## src/rtl/axi4_lite_slave_mem_responder_pkg.sv

```systemverilog
// Shared AXI4-Lite definitions for the slave memory responder.
//   - brespEnum / rrespEnum : response encodings driven on bresp / rresp
//   - DELAY_WIDTH           : default width of the ready-delay inputs
//   - write/read FSM state enumerations
package axi4_lite_slave_mem_responder_pkg;

  localparam int DELAY_WIDTH = 4;

  typedef enum logic [1:0] {
    WRITE_OKAY   = 2'b00,
    WRITE_EXOKAY = 2'b01,
    WRITE_SLVERR = 2'b10,
    WRITE_DECERR = 2'b11
  } brespEnum;

  typedef enum logic [1:0] {
    READ_OKAY   = 2'b00,
    READ_EXOKAY = 2'b01,
    READ_SLVERR = 2'b10,
    READ_DECERR = 2'b11
  } rrespEnum;

  typedef enum logic [1:0] {
    W_IDLE,
    W_DELAY,
    W_ACCEPT,
    W_RESP
  } axi4LiteSlaveWriteStateEnum;

  typedef enum logic [1:0] {
    R_IDLE,
    R_DELAY,
    R_ACCEPT,
    R_RESP
  } axi4LiteSlaveReadStateEnum;

endpackage

```

## src/rtl/axi4_lite_slave_mem_responder_if.sv

```systemverilog
// AXI4-Lite bus bundle between a master agent and the slave memory responder.
//   write address : awvalid, awready, awaddr, awprot
//   write data    : wvalid, wready, wdata, wstrb
//   write resp    : bvalid, bready, bresp
//   read address  : arvalid, arready, araddr, arprot
//   read data     : rvalid, rready, rdata, rresp
// Modports: slave (responder side), master (agent side).
interface axi4_lite_slave_mem_responder_if #(
  parameter int unsigned ADDRESS_WIDTH = 32,
  parameter int unsigned DATA_WIDTH    = 32
);

  logic                      awvalid;
  logic                      awready;
  logic [ADDRESS_WIDTH-1:0]  awaddr;
  logic [2:0]                awprot;

  logic                      wvalid;
  logic                      wready;
  logic [DATA_WIDTH-1:0]     wdata;
  logic [DATA_WIDTH/8-1:0]   wstrb;

  logic                      bvalid;
  logic                      bready;
  logic [1:0]                bresp;

  logic                      arvalid;
  logic                      arready;
  logic [ADDRESS_WIDTH-1:0]  araddr;
  logic [2:0]                arprot;

  logic                      rvalid;
  logic                      rready;
  logic [DATA_WIDTH-1:0]     rdata;
  logic [1:0]                rresp;

  modport slave (
    input  awvalid, awaddr, awprot,
    input  wvalid, wdata, wstrb,
    input  bready,
    input  arvalid, araddr, arprot,
    input  rready,
    output awready, wready, bvalid, bresp,
    output arready, rvalid, rdata, rresp
  );

  modport master (
    output awvalid, awaddr, awprot,
    output wvalid, wdata, wstrb,
    output bready,
    output arvalid, araddr, arprot,
    output rready,
    input  awready, wready, bvalid, bresp,
    input  arready, rvalid, rdata, rresp
  );

endinterface

```

## src/rtl/axi4_lite_slave_mem_responder_ready_delay_counter.sv

```systemverilog
// Down-counter that times the ready back-pressure of one AXI4-Lite channel.
//   clk, rst  : clock, synchronous active-high reset
//   i_load    : load i_value (takes priority over decrement)
//   i_value   : delay to load
//   i_dec     : decrement by one (saturates at zero)
//   o_done    : count has reached 1, i.e. the last delay cycle
module axi4_lite_ready_delay_counter #(
  parameter int unsigned WIDTH = 4
) (
  input  logic             clk,
  input  logic             rst,
  input  logic             i_load,
  input  logic [WIDTH-1:0] i_value,
  input  logic             i_dec,
  output logic             o_done
);

  logic [WIDTH-1:0] r_count;

  always_ff @(posedge clk) begin
    if (rst) begin
      r_count <= '0;
    end else if (i_load) begin
      r_count <= i_value;
    end else if (i_dec && (r_count != '0)) begin
      r_count <= r_count - WIDTH'(1);
    end
  end

  assign o_done = (r_count == WIDTH'(1));

endmodule

```

## src/rtl/axi4_lite_slave_mem_responder.sv

```systemverilog
// AXI4-Lite slave that terminates master traffic into a small word memory.
//   aclk, areset        : clock, synchronous active-high reset
//   bus                 : AXI4-Lite slave modport (all five channels)
//   writeDelayForReady  : extra cycles before awready/wready, latched per transfer
//   readDelayForReady   : extra cycles before arready, latched per transfer
// Write and read paths are independent FSMs; all bus outputs come from
// registers or are decoded from FSM state.
module axi4_lite_slave_mem_responder
  import axi4_lite_slave_mem_responder_pkg::*;
#(
  parameter int unsigned              ADDRESS_WIDTH = 32,
  parameter int unsigned              DATA_WIDTH    = 32,
  parameter int unsigned              DELAY_WIDTH   = axi4_lite_slave_mem_responder_pkg::DELAY_WIDTH,
  parameter int unsigned              MEM_DEPTH     = 16,
  parameter logic [ADDRESS_WIDTH-1:0] BASE_ADDR     = '0
) (
  input  logic                   aclk,
  input  logic                   areset,
  axi4_lite_slave_mem_responder_if.slave bus,
  input  logic [DELAY_WIDTH-1:0] writeDelayForReady,
  input  logic [DELAY_WIDTH-1:0] readDelayForReady
);

  localparam int unsigned              STRB_W      = DATA_WIDTH / 8;
  localparam int unsigned              ADDR_LSB    = $clog2(STRB_W);
  localparam int unsigned              IDX_W       = $clog2(MEM_DEPTH);
  localparam logic [ADDRESS_WIDTH-1:0] DEPTH_WORDS = ADDRESS_WIDTH'(MEM_DEPTH);

  logic [DATA_WIDTH-1:0] r_mem [MEM_DEPTH];

  axi4LiteSlaveWriteStateEnum r_w_state, w_w_next;
  axi4LiteSlaveReadStateEnum  r_r_state, w_r_next;

  brespEnum              r_bresp;
  rrespEnum              r_rresp;
  logic [DATA_WIDTH-1:0] r_rdata;

  // ---------------------------------------------------------------- decode
  // Byte offset bits fall out of the shift, so unaligned addresses hit the
  // containing word. Addresses below BASE_ADDR wrap to a huge word index and
  // are additionally excluded by the explicit >= test.
  logic [ADDRESS_WIDTH-1:0] w_aw_word, w_ar_word;
  logic                     w_aw_in_range, w_ar_in_range;
  logic [IDX_W-1:0]         w_aw_idx, w_ar_idx;

  assign w_aw_word     = (bus.awaddr - BASE_ADDR) >> ADDR_LSB;
  assign w_ar_word     = (bus.araddr - BASE_ADDR) >> ADDR_LSB;
  assign w_aw_in_range = (bus.awaddr >= BASE_ADDR) && (w_aw_word < DEPTH_WORDS);
  assign w_ar_in_range = (bus.araddr >= BASE_ADDR) && (w_ar_word < DEPTH_WORDS);
  assign w_aw_idx      = w_aw_word[IDX_W-1:0];
  assign w_ar_idx      = w_ar_word[IDX_W-1:0];

  // Protection attributes are accepted and deliberately ignored.
  logic w_prot_unused;
  assign w_prot_unused = ^{bus.awprot, bus.arprot};

  // --------------------------------------------------------- write channel
  logic w_wr_start, w_wr_hs, w_wr_cnt_done;

  assign w_wr_start = (r_w_state == W_IDLE) && bus.awvalid && bus.wvalid;
  assign w_wr_hs    = (r_w_state == W_ACCEPT) && bus.awvalid && bus.wvalid;

  axi4_lite_ready_delay_counter #(
    .WIDTH (DELAY_WIDTH)
  ) u_wr_delay (
    .clk     (aclk),
    .rst     (areset),
    .i_load  (w_wr_start),
    .i_value (writeDelayForReady),
    .i_dec   (r_w_state == W_DELAY),
    .o_done  (w_wr_cnt_done)
  );

  always_ff @(posedge aclk) begin
    if (areset) begin
      r_w_state <= W_IDLE;
    end else begin
      r_w_state <= w_w_next;
    end
  end

  always_comb begin
    w_w_next = r_w_state;
    case (r_w_state)
      W_IDLE: begin
        if (w_wr_start) begin
          w_w_next = (writeDelayForReady == '0) ? W_ACCEPT : W_DELAY;
        end
      end
      W_DELAY: begin
        if (w_wr_cnt_done) begin
          w_w_next = W_ACCEPT;
        end
      end
      W_ACCEPT: begin
        if (w_wr_hs) begin
          w_w_next = W_RESP;
        end
      end
      W_RESP: begin
        if (bus.bready) begin
          w_w_next = W_IDLE;
        end
      end
      default: w_w_next = W_IDLE;
    endcase
  end

  assign bus.awready = (r_w_state == W_ACCEPT);
  assign bus.wready  = (r_w_state == W_ACCEPT);
  assign bus.bvalid  = (r_w_state == W_RESP);
  assign bus.bresp   = r_bresp;

  // ---------------------------------------------------------- read channel
  logic w_rd_start, w_rd_hs, w_rd_cnt_done;

  assign w_rd_start = (r_r_state == R_IDLE) && bus.arvalid;
  assign w_rd_hs    = (r_r_state == R_ACCEPT) && bus.arvalid;

  axi4_lite_ready_delay_counter #(
    .WIDTH (DELAY_WIDTH)
  ) u_rd_delay (
    .clk     (aclk),
    .rst     (areset),
    .i_load  (w_rd_start),
    .i_value (readDelayForReady),
    .i_dec   (r_r_state == R_DELAY),
    .o_done  (w_rd_cnt_done)
  );

  always_ff @(posedge aclk) begin
    if (areset) begin
      r_r_state <= R_IDLE;
    end else begin
      r_r_state <= w_r_next;
    end
  end

  always_comb begin
    w_r_next = r_r_state;
    case (r_r_state)
      R_IDLE: begin
        if (w_rd_start) begin
          w_r_next = (readDelayForReady == '0) ? R_ACCEPT : R_DELAY;
        end
      end
      R_DELAY: begin
        if (w_rd_cnt_done) begin
          w_r_next = R_ACCEPT;
        end
      end
      R_ACCEPT: begin
        if (w_rd_hs) begin
          w_r_next = R_RESP;
        end
      end
      R_RESP: begin
        if (bus.rready) begin
          w_r_next = R_IDLE;
        end
      end
      default: w_r_next = R_IDLE;
    endcase
  end

  assign bus.arready = (r_r_state == R_ACCEPT);
  assign bus.rvalid  = (r_r_state == R_RESP);
  assign bus.rdata   = r_rdata;
  assign bus.rresp   = r_rresp;

  // ----------------------------------------------------- memory + responses
  // Read data is sampled from r_mem with the same non-blocking update that
  // commits a write, so a same-edge read of the written word sees old data.
  always_ff @(posedge aclk) begin
    if (areset) begin
      for (int unsigned i = 0; i < MEM_DEPTH; i++) begin
        r_mem[i] <= '0;
      end
      r_bresp <= WRITE_OKAY;
      r_rresp <= READ_OKAY;
      r_rdata <= '0;
    end else begin
      if (w_wr_hs) begin
        if (w_aw_in_range) begin
          for (int unsigned b = 0; b < STRB_W; b++) begin
            if (bus.wstrb[b]) begin
              r_mem[w_aw_idx][b*8 +: 8] <= bus.wdata[b*8 +: 8];
            end
          end
          r_bresp <= WRITE_OKAY;
        end else begin
          r_bresp <= WRITE_SLVERR;
        end
      end
      if (w_rd_hs) begin
        if (w_ar_in_range) begin
          r_rdata <= r_mem[w_ar_idx];
          r_rresp <= READ_OKAY;
        end else begin
          r_rdata <= '0;
          r_rresp <= READ_SLVERR;
        end
      end
    end
  end

endmodule
```

## src/flat_wrapper.sv

```systemverilog
// flat-port wrapper written by rule: the top's interface ports become plain ports
module axi4_lite_slave_mem_responder_flat import axi4_lite_slave_mem_responder_pkg::*;
#(
  parameter int unsigned              ADDRESS_WIDTH = 32,
  parameter int unsigned              DATA_WIDTH    = 32,
  parameter int unsigned              DELAY_WIDTH   = axi4_lite_slave_mem_responder_pkg::DELAY_WIDTH,
  parameter int unsigned              MEM_DEPTH     = 16,
  parameter logic [ADDRESS_WIDTH-1:0] BASE_ADDR     = '0
)
  (aclk, areset, writeDelayForReady, readDelayForReady, bus_awvalid, bus_awaddr, bus_awprot, bus_wvalid, bus_wdata, bus_wstrb, bus_bready, bus_arvalid, bus_araddr, bus_arprot, bus_rready, bus_awready, bus_wready, bus_bvalid, bus_bresp, bus_arready, bus_rvalid, bus_rdata, bus_rresp);
  axi4_lite_slave_mem_responder_if #(.ADDRESS_WIDTH(ADDRESS_WIDTH), .DATA_WIDTH(DATA_WIDTH)) bus_i ();
  input  logic aclk;
  input  logic areset;
  input  logic [DELAY_WIDTH-1:0] writeDelayForReady;
  input  logic [DELAY_WIDTH-1:0] readDelayForReady;
  input wire logic [$bits(bus_i.awvalid)-1:0] bus_awvalid;
  input wire logic [$bits(bus_i.awaddr)-1:0] bus_awaddr;
  input wire logic [$bits(bus_i.awprot)-1:0] bus_awprot;
  input wire logic [$bits(bus_i.wvalid)-1:0] bus_wvalid;
  input wire logic [$bits(bus_i.wdata)-1:0] bus_wdata;
  input wire logic [$bits(bus_i.wstrb)-1:0] bus_wstrb;
  input wire logic [$bits(bus_i.bready)-1:0] bus_bready;
  input wire logic [$bits(bus_i.arvalid)-1:0] bus_arvalid;
  input wire logic [$bits(bus_i.araddr)-1:0] bus_araddr;
  input wire logic [$bits(bus_i.arprot)-1:0] bus_arprot;
  input wire logic [$bits(bus_i.rready)-1:0] bus_rready;
  output wire logic [$bits(bus_i.awready)-1:0] bus_awready;
  output wire logic [$bits(bus_i.wready)-1:0] bus_wready;
  output wire logic [$bits(bus_i.bvalid)-1:0] bus_bvalid;
  output wire logic [$bits(bus_i.bresp)-1:0] bus_bresp;
  output wire logic [$bits(bus_i.arready)-1:0] bus_arready;
  output wire logic [$bits(bus_i.rvalid)-1:0] bus_rvalid;
  output wire logic [$bits(bus_i.rdata)-1:0] bus_rdata;
  output wire logic [$bits(bus_i.rresp)-1:0] bus_rresp;
  assign bus_i.awvalid = bus_awvalid;
  assign bus_i.awaddr = bus_awaddr;
  assign bus_i.awprot = bus_awprot;
  assign bus_i.wvalid = bus_wvalid;
  assign bus_i.wdata = bus_wdata;
  assign bus_i.wstrb = bus_wstrb;
  assign bus_i.bready = bus_bready;
  assign bus_i.arvalid = bus_arvalid;
  assign bus_i.araddr = bus_araddr;
  assign bus_i.arprot = bus_arprot;
  assign bus_i.rready = bus_rready;
  assign bus_awready = bus_i.awready;
  assign bus_wready = bus_i.wready;
  assign bus_bvalid = bus_i.bvalid;
  assign bus_bresp = bus_i.bresp;
  assign bus_arready = bus_i.arready;
  assign bus_rvalid = bus_i.rvalid;
  assign bus_rdata = bus_i.rdata;
  assign bus_rresp = bus_i.rresp;
  axi4_lite_slave_mem_responder #(.ADDRESS_WIDTH(ADDRESS_WIDTH), .DATA_WIDTH(DATA_WIDTH), .DELAY_WIDTH(DELAY_WIDTH), .MEM_DEPTH(MEM_DEPTH), .BASE_ADDR(BASE_ADDR)) u_core (.aclk(aclk), .areset(areset), .bus(bus_i), .writeDelayForReady(writeDelayForReady), .readDelayForReady(readDelayForReady));
endmodule
```

## config.mk

```make
export PLATFORM = ihp-sg13g2
export DESIGN_NAME = axi4_lite_slave_mem_responder_flat
export DESIGN_NICKNAME = d
export VERILOG_FILES = /design/src/rtl/axi4_lite_slave_mem_responder_pkg.sv /design/src/rtl/axi4_lite_slave_mem_responder_if.sv /design/src/rtl/axi4_lite_slave_mem_responder_ready_delay_counter.sv /design/src/rtl/axi4_lite_slave_mem_responder.sv /design/src/flat_wrapper.sv
export SDC_FILE = /design/constraint.sdc
export NUM_CORES = 1
export LEC_CHECK = 0
export BUFFER_PORTS_ARGS = -buffer_cell sg13g2_buf_2
export CORE_MARGIN = 24
export CORE_UTILIZATION = 50
export CTS_CLUSTER_SIZE = 7
export DETAILED_ROUTE_END_ITERATION = 10
export PLACE_DENSITY = 0.83
export SKIP_CTS_REPAIR_TIMING = 1
export SYNTH_ARGS = -nofsm -noshare
export SYNTH_HDL_FRONTEND = slang
export SYNTH_SLANG_ARGS = --single-unit
```

## constraint.sdc

```tcl
create_clock -name aclk -period 1.4 [get_ports aclk]
set_input_delay 0.28 -clock aclk [delete_from_list [all_inputs] [get_ports aclk]]
set_output_delay 0.28 -clock aclk [all_outputs]
set_load 0.005 [all_outputs]
```

==> flow_summary.ini, run 1 <==
[outcome]
status = finished with violations
violations = fanout limit, setup timing

[clock_tree]
clk_latency_ns = 0.33
clkTransAtPathRegs_ns = 0.02
cts_tree = built
cts-root-buf = buf_16
clock_path_buffers = 3
cts_sinks = 558
htreeDepth = 4
cts_made_buffers = 97

[yosys]
syn_inst = 2779
yosysSeqAreaShare_pct = 49.73
synth.distinct_cells = 35
yosys_warnings = 1
postSynthAreaPerCell_um2 = 19.78
syn_area_um2 = 54970
ys_seq_elements = 558

[global_route]
use_metal4_pct = 0.2873
grtUsagemetal3_pct = 15.66
grt_overflow_total = 0
grt_max_degree = 17
antenna_found_initial = 0
grt_pass1_wl_um = 172900
grt-busiest-layer = Metal2
gr-usage-metal2_pct = 26.31
grt_use_total_pct = 10.30
grt_pass1_vias = 22940

[sta]
tightest_slew_ns = 0.2376
rsz0062_at_grt = true
setup_slack_ns = -0.04752
clock_skew_ns = 0.007100
fin_hold_ws_ns = 0.1111
post-route-min-period_ns = 1.448
drv_fanout = 1
drv_slew = 0
final-hold-violation-count = 0
slew_headroom_pct = 90.52
fmax_mhz = 690.8
setup_viol = 21
fin_crit_sh_pct = 103.4

[min_path]
worstHoldPathType = input port to register

[setup_path]
slowest_delay_ns = 0.21
crit_slowest_cell = nor4_2
worstSetupEndpointType = register
cp_max_fo = 8
cpMostUsedCell = buf_8
required_ns = 1.60
cp-start-kind = register
arrival_ns = 1.65
cp_cell_sequence = nand3b_1 -> buf_8 -> buf_16 -> nor4_2 -> buf_2 -> nand4_1 -> buf_8 -> mux2_1
critPathKind = register to register

[pwr]
power.switching_mw = 5.989
p_leak_nw = 3100
clockPowerShare_pct = 38.9
combPwrFrac_pct = 4.7
p_per_area_nw_per_um2 = 566.1
internal-power_mw = 32.42
swShare_pct = 15.59
peakVddDrop_v = 0.02328
seqPwrFrac_pct = 56.4

[layout]
stdcell_area_um2 = 67860
layout_common_cells = 642 x mux2_1, 558 x dfrbpq_1, 558 x tiehi
fillers = 4993
final_common_cell = mux2_1
drive_gt1_share_pct = 13.77
syn_to_final_growth_pct = 23.44
antennaDiodeCount = 0
utilization_pct = 62.30
fin_cells = 3776
fin_nets = 3898

[drt]
drtIter0Drc = 1400
drtAntennaViolNets = 0
drt_wl_total_um = 116300
drc = 0
first_pass_iters = 5
vias = 22890
via_per_inst = 6.061
detail_route.wl_per_cell_um = 30.81

[die]
die_width_um = 379.6
die_h_um = 379.6
dieArea_um2 = 144100
core-area_um2 = 108900
tap_cells = 0
pin_count = 162
initial_core_util_pct = 50.47
row_count = 87

[run]
maxCapViolCount = 0

[placement]
dp.cells = 3677
globalplace.congestion = 0.5477
io_buffers = 149
hpwl_um = 85870
pre_cts_ws_ns = -0.3492
placed_area_um2 = 63120
## synth_stat cells, drive strengths merged
library cell	count	area (um2)
or4	2	29.03
nor3	8	72.58
dfrbpq	558	27340
or3	1	12.70
xnor2	1	14.52
nand4	65	707.6
tiehi	1	7.258
mux2	642	11650
a221oi	35	508.0
nand2b	135	1225
and2	9	81.65
a22oi	65	705.2
nor2b	558	5066
buf	324	2950
nand2	69	500.8
a21oi	44	399.2
and3	1	12.70
tielo	1	7.258
and4	34	493.5
o21ai	137	1243
xor2	1	14.52
inv	7	38.10
or2	2	18.14
mux4	32	1219
nor2	8	58.06
nor4	32	522.5
nand3	2	18.14
a21o	2	25.40
nand3b	3	38.10
## sequential cells by signal (all words and copies together) (netlist names)
| register | count |
|---|---|
| u_core.bus.rdata | 32 |
| u_core.bus.bresp | 1 |
| u_core.u_wr_delay.r_count | 4 |
| u_core.r_w_state | 2 |
| u_core.r_mem | 512 |
| u_core.bus.rresp | 1 |
| u_core.r_r_state | 2 |
| u_core.u_rd_delay.r_count | 4 |
## power groups by stage
stage          logic, mW  registers, mW  clock network [mW]
3_3_place_gp        1.69           21.8                   0
5_1_grt             1.95           21.7                15.5
2_1_floorplan       1.04           21.8                   0
3_5_place_dp        1.72           21.8                   0
6_report            1.80           21.7                14.9
4_1_cts             1.74           21.7                15.0
## worst paths after layout
path	start	to	slack, ns	cells past startpoint
max	u_core.r_w_state[0]	u_core.r_mem[9][9]	-0.05	8
min	bus_rready	u_core.r_r_state[1]	0.11	2
max reg2reg	u_core.r_w_state[0]	u_core.r_mem[9][9]	-0.05	8
min reg2reg	u_core.bus.rresp[1]	u_core.bus.rresp[1]	0.31	2
## critical path: cells and delay by family (launching register included)
kind | cells | cell delay (ns)
muxes | 1 | 0.14
buffers and inverters | 4 | 0.50
DFF | 1 | 0.17
and+or+nand+nor | 3 | 0.50
## final cells by class
cell class	instances	area, um2	share of cell area (%)
flip-flops and latches	558	27340	40.28
clock buffers	97	4400	6.484
repair buffers	665	7379	10.87
multi-input cells	1888	24640	36.30
tie cells	560	4064	5.989
inverters	7	38.10	0.05615
clock inverters	1	7.258	0.01069
## metal layers
metal | wire length (um) | up-vias
Metal1 | - | 11580
Metal2 | 62350 | 10620
Metal3 | 49230 | 679
Metal4 | 4725 | 8
Metal5 | 14 | -
## metrics by stage
stage | TNS [ns] | power, mW
CTS | -0.1179 | 38.37
global route | -25.62 | 39.14
finish | -0.4696 | 38.41
global placement | -52.13 | 23.52
detailed placement | -73.08 | 23.55
floorplan | 0 | 22.86
## cell families after synthesis
family                 after synthesis  share of synthesized area (%)
AND/OR/NAND/NOR                    929                          16.11
multiplexers                       674                          23.41
flip-flops                         558                          49.73
buffers and inverters              331                          5.436
AO/OA/AOI/OAI                      283                          5.240
XOR/XNOR                             2                        0.05281
other                                2                        0.02640
Note: power is estimated with default switching activity, not from simulation.
==> run 2: changes to the inputs <==
- PLACE_DENSITY: 0.83 -> 0.8
- clock period: 1.4 -> 1.6 ns (I/O delays scaled with it)
==> flow_summary.ini, run 2 (synthesis results as in run 1) <==
[sta]
drv_slew = 0
rsz0062_at_grt = false
drv_fanout = 1
fin_crit_sh_pct = 92.61
slew_headroom_pct = 83.70
post-route-min-period_ns = 1.482
setup_viol = 0
fmax_mhz = 674.9
fin_hold_ws_ns = 0.1544
tightest_slew_ns = 0.4086
clock_skew_ns = 0.01062
final-hold-violation-count = 0

[layout]
fin_nets = 3870
layout_common_cells = 642 x mux2_1, 558 x dfrbpq_1, 558 x tiehi
final_common_cell = mux2_1
syn_to_final_growth_pct = 21.72
fin_cells = 3748
register_area_um2 = 27340
largest_reg_flops = 512
fillers = 5117
drive_gt1_share_pct = 12.19
multiInputGateArea_um2 = 24640
antennaDiodeCount = 0
regMostFlops = u_core.r_mem
utilization_pct = 61.44
stdcell_area_um2 = 66920

[drt]
drtIter0Drc = 1193
metal3WireLength_um = 48130
wl_metal2_um = 60490
dr_wl_metal4_um = 4262
drt_wl_total_um = 113000
drtAntennaViolNets = 0
detail_route.wl_per_cell_um = 30.14
vias = 22400
via_per_inst = 5.976
drc = 0
first_pass_iters = 5

[setup_path]
cp-start-kind = input port
regToRegEndpoint = u_core.r_mem[12][20]
ff2ff_setup_slack_ns = 0.12
required_ns = 1.80
arrival_ns = 1.68
ff2ff_path_depth = 8
r2r-start = u_core.r_w_state[0]
cp_max_fo = 8
worstSetupEndpointType = register
critPathKind = input port to register

[die]
die_h_um = 379.6
core-area_um2 = 108900
tap_cells = 0
die_width_um = 379.6
row_count = 87
initial_core_util_pct = 50.47
dieArea_um2 = 144100
pin_count = 162

[placement]
globalplace.congestion = 0.5447
hpwl_um = 84640
dp.cells = 3649
io_buffers = 149
placed_area_um2 = 62500

[pwr]
swShare_pct = 15.52
combPwrFrac_pct = 4.4
p_per_area_nw_per_um2 = 500.8
seqPwrFrac_pct = 56.6
power.switching_mw = 5.202
internal-power_mw = 28.31
peakVddDrop_v = 0.01410
clockPowerShare_pct = 39.0
p_leak_nw = 3121

[global_route]
grt_pass1_vias = 22520
antenna_found_initial = 0
grt_pass1_wl_um = 167900
grt_max_degree = 17
grt_use_total_pct = 10.02
grt_overflow_total = 0

[clock_tree]
htreeDepth = 4
cts-root-buf = buf_16
cts_tree = built
clk_latency_ns = 0.33
clkTransAtPathRegs_ns = 0.02
cts_sinks = 558
clock_path_buffers = 3
cts_made_buffers = 97

[min_path]
worstHoldPathType = input port to register
hp-start = bus_rready
worstHoldPathCells = 2
min_to = u_core.r_r_state[1]

[run]
maxCapViolCount = 0

[outcome]
violations = fanout limit
status = finished with violations
run 2: cell types whose count changed in the layout (fill, tap and decap cells not counted), sizes merged:
cell / delta
buf: -28
run 2: worst max-delay path by stage:
stage	start	end	depth (start not counted)
floorplan	bus_araddr[2]	u_core.bus.rdata[17]	6
finish	bus_awaddr[11]	u_core.r_mem[1][3]	10
global route	u_core.r_w_state[0]	u_core.r_mem[2][27]	7
global placement	bus_awaddr[11]	u_core.r_mem[6][18]	9
CTS	u_core.r_w_state[0]	u_core.r_mem[14][24]	7
detailed placement	bus_awaddr[11]	u_core.r_mem[5][8]	10
run 2: area by class of cell:
cell class              count  area share (%)
flip-flops and latches    558           40.85
multi-input cells        1888           36.82
repair buffers            637           9.617
clock buffers              97           6.575
tie cells                 560           6.074
inverters                   7         0.05694
clock inverters             1         0.01085
run 2: per-layer routing:
layer   part of all wire [%]  vias up  global-route usage (%)
Metal3                    43      579                   15.40
Metal5                 0.074        -                       0
Metal1                     -    11530                       -
Metal4                   3.8        8                  0.2580
Metal2                    54    10280                   25.40
run 2: stage by stage:
stage	TNS [ns]	power, mW	setup slack (ns)
after floorplan	0	20.01	0.1881
after global placement	-1.271	20.52	-0.06098
after detailed placement	-26.09	20.55	-0.2021
after CTS	0	33.50	0.04803
after global routing	0	34.17	0.001826
final	0	33.51	0.1182
run 2: worst max-delay path, stage by stage:
cell and delay [ns]:
buf_2 0.06, nor4_1 0.17, and4_1 0.23, buf_8 0.10, buf_8 0.07, buf_1 0.15
buf_8 0.12, nand4_1 0.13, buf_4 0.17, mux2_1 0.15
run 2: power groups by stage:
stage	logic, mW	registers (mW)	clock network, mW
final	1.49	19.0	13.1
after CTS	1.45	19.0	13.1
after global placement	1.42	19.1	0
after global routing	1.62	19.0	13.6
after detailed placement	1.44	19.1	0
after floorplan	0.909	19.1	0
==> run 3: changes to the inputs <==
- PLACE_DENSITY: 0.8 -> 0.69
==> flow_summary.ini, run 3 (synthesis results as in run 1) <==
[sta]
final-hold-violation-count = 0
tightest_slew_ns = 0.3405
drv_slew = 0
setup_tns_ns = 0
fmax_mhz = 653.1
post-route-min-period_ns = 1.531
drv_fanout = 1
slew_headroom_pct = 86.42
setup_viol = 0
clock_skew_ns = 0.008576
setup_slack_ns = 0.06893
rsz0062_at_grt = false
fin_crit_sh_pct = 95.69

[drt]
drc = 0
vias = 22360
detail_route.wl_per_cell_um = 31.63
drtAntennaViolNets = 0
drtIter0Drc = 1304
first_pass_iters = 5
drt_wl_total_um = 117600
via_per_inst = 6.013

[die]
initial_core_util_pct = 50.47
die_width_um = 379.6
row_count = 87
dieArea_um2 = 144100
tap_cells = 0
core-area_um2 = 108900
die_h_um = 379.6
pin_count = 162

[global_route]
antenna_found_initial = 0
grt_use_total_pct = 10.54
grt_pass1_vias = 23380
grt_pass1_wl_um = 175600
grt_max_degree = 17
grt_overflow_total = 0

[placement]
io_buffers = 149
globalplace.congestion = 0.5669
hpwl_um = 88610
pre_cts_ws_ns = -0.08139
placed_area_um2 = 62140

[clock_tree]
htreeDepth = 4
cts_made_buffers = 97
cts_tree = built
clk_latency_ns = 0.34
cts-root-buf = buf_16
cts_sinks = 558
clock_path_buffers = 3
clkTransAtPathRegs_ns = 0.02

[setup_path]
worstSetupEndpointType = register
required_ns = 1.81
slowest_delay_ns = 0.24
crit_slowest_cell = nor4_2
cp_max_fo = 8
critPathKind = register to register
arrival_ns = 1.75
cp_cell_sequence = nand3b_1 -> buf_4 -> buf_4 -> nor4_2 -> nand4_1 -> buf_4 -> mux2_1
ff2ff_setup_slack_ns = 0.07
r2r-start = u_core.r_w_state[0]
regToRegEndpoint = u_core.r_mem[8][10]
cpMostUsedCell = buf_4
cp-start-kind = register
ff2ff_path_depth = 7

[layout]
antennaDiodeCount = 0
syn_to_final_growth_pct = 21.17
final_common_cell = mux2_1
fin_nets = 3841
largest_reg_flops = 512
drive_gt1_share_pct = 11.59
layout_common_cells = 642 x mux2_1, 558 x tiehi, 557 x nor2b_1, 557 x dfrbpq_1, 293 x buf_1
regMostFlops = u_core.r_mem
stdcell_area_um2 = 66610
fillers = 5332

[min_path]
min_to = u_core.r_r_state[1]
hp-start = bus_rready
worstHoldPathType = input port to register
worstHoldPathCells = 2

[outcome]
status = finished with violations
violations = fanout limit

[pwr]
p_per_area_nw_per_um2 = 504.1
peakVddDrop_v = 0.008593
p_leak_nw = 3092

[run]
maxCapViolCount = 0
==> run 3: changes by cell type in the layout (fill, tap and decap cells not counted) <==
cell and change:
buf_1 -2, buf_8 +7, buf_16 -3, dfrbpq_2 +1
buf_2 -24, dfrbpq_1 -1, buf_4 -7
==> run 3: area by class of cell <==
| type | instances | area [um2] | share of cell area, % |
|---|---|---|---|
| Inverter | 7 | 38.10 | 0.05720 |
| Clock inverter | 1 | 7.258 | 0.01090 |
| Multi-Input combinational cell | 1888 | 24640 | 36.98 |
| Clock buffer | 97 | 4400 | 6.605 |
| Timing Repair Buffer | 608 | 6131 | 9.204 |
| Sequential cell | 558 | 27340 | 41.04 |
| Tie cell | 560 | 4064 | 6.101 |
==> run 3: report_power, final <==
part / internal [mW] / switching (mW)
Clock: 8.80 / 4.34
Sequential: 18.9 / 0.0219
Combinational: 0.546 / 0.922
Total: 28.3 / 5.29
==> run 3: stage by stage <==
step / power [mW] / utilization, % / hold slack [ns] / instances
after floorplan: 20.01 / - / 0.2771 / 3337
after global placement: 20.50 / 57.05 / 0.2823 / 3619
after detailed placement: 20.54 / 57.05 / 0.2935 / 3619
after CTS: 33.62 / 61.10 / 0.09183 / 3717
after global routing: 34.30 / 61.16 / 0.09021 / 3719
final: 33.58 / 61.16 / 0.1472 / 3719
==> run 3: worst max path at each step <==
stage	startpoint	endpoint	slack, ns
floorplan	bus_araddr[2]	u_core.bus.rdata[17]	0.19
global placement	bus_wvalid	u_core.r_mem[4][9]	-0.01
detailed placement	bus_awaddr[29]	u_core.r_mem[13][10]	-0.08
CTS	u_core.r_w_state[0]	u_core.r_mem[7][30]	0.03
global route	u_core.r_r_state[1]	u_core.bus.rdata[20]	0.002
finish	u_core.r_w_state[0]	u_core.r_mem[8][10]	0.07
==> run 3: worst max-delay path: cells and delay by family (launching register included) <==
| kind | cells | cell delay [ns] |
|---|---|---|
| and+or+nand+nor | 3 | 0.60 |
| buffers and inverters | 3 | 0.42 |
| DFF | 1 | 0.22 |
| muxes | 1 | 0.16 |
==> run 3: metal layers <==
layer / global-route usage (%) / share of wire, % / routed length, um / vias to the layer above
Metal2: 25.62 / 52 / 61630 / 10430
Metal3: 16.92 / 44 / 52300 / 446
Metal1: - / - / - / 11480
Metal5: 0 / 0.0068 / 8 / -
Metal4: 0.4691 / 3.1 / 3696 / 5
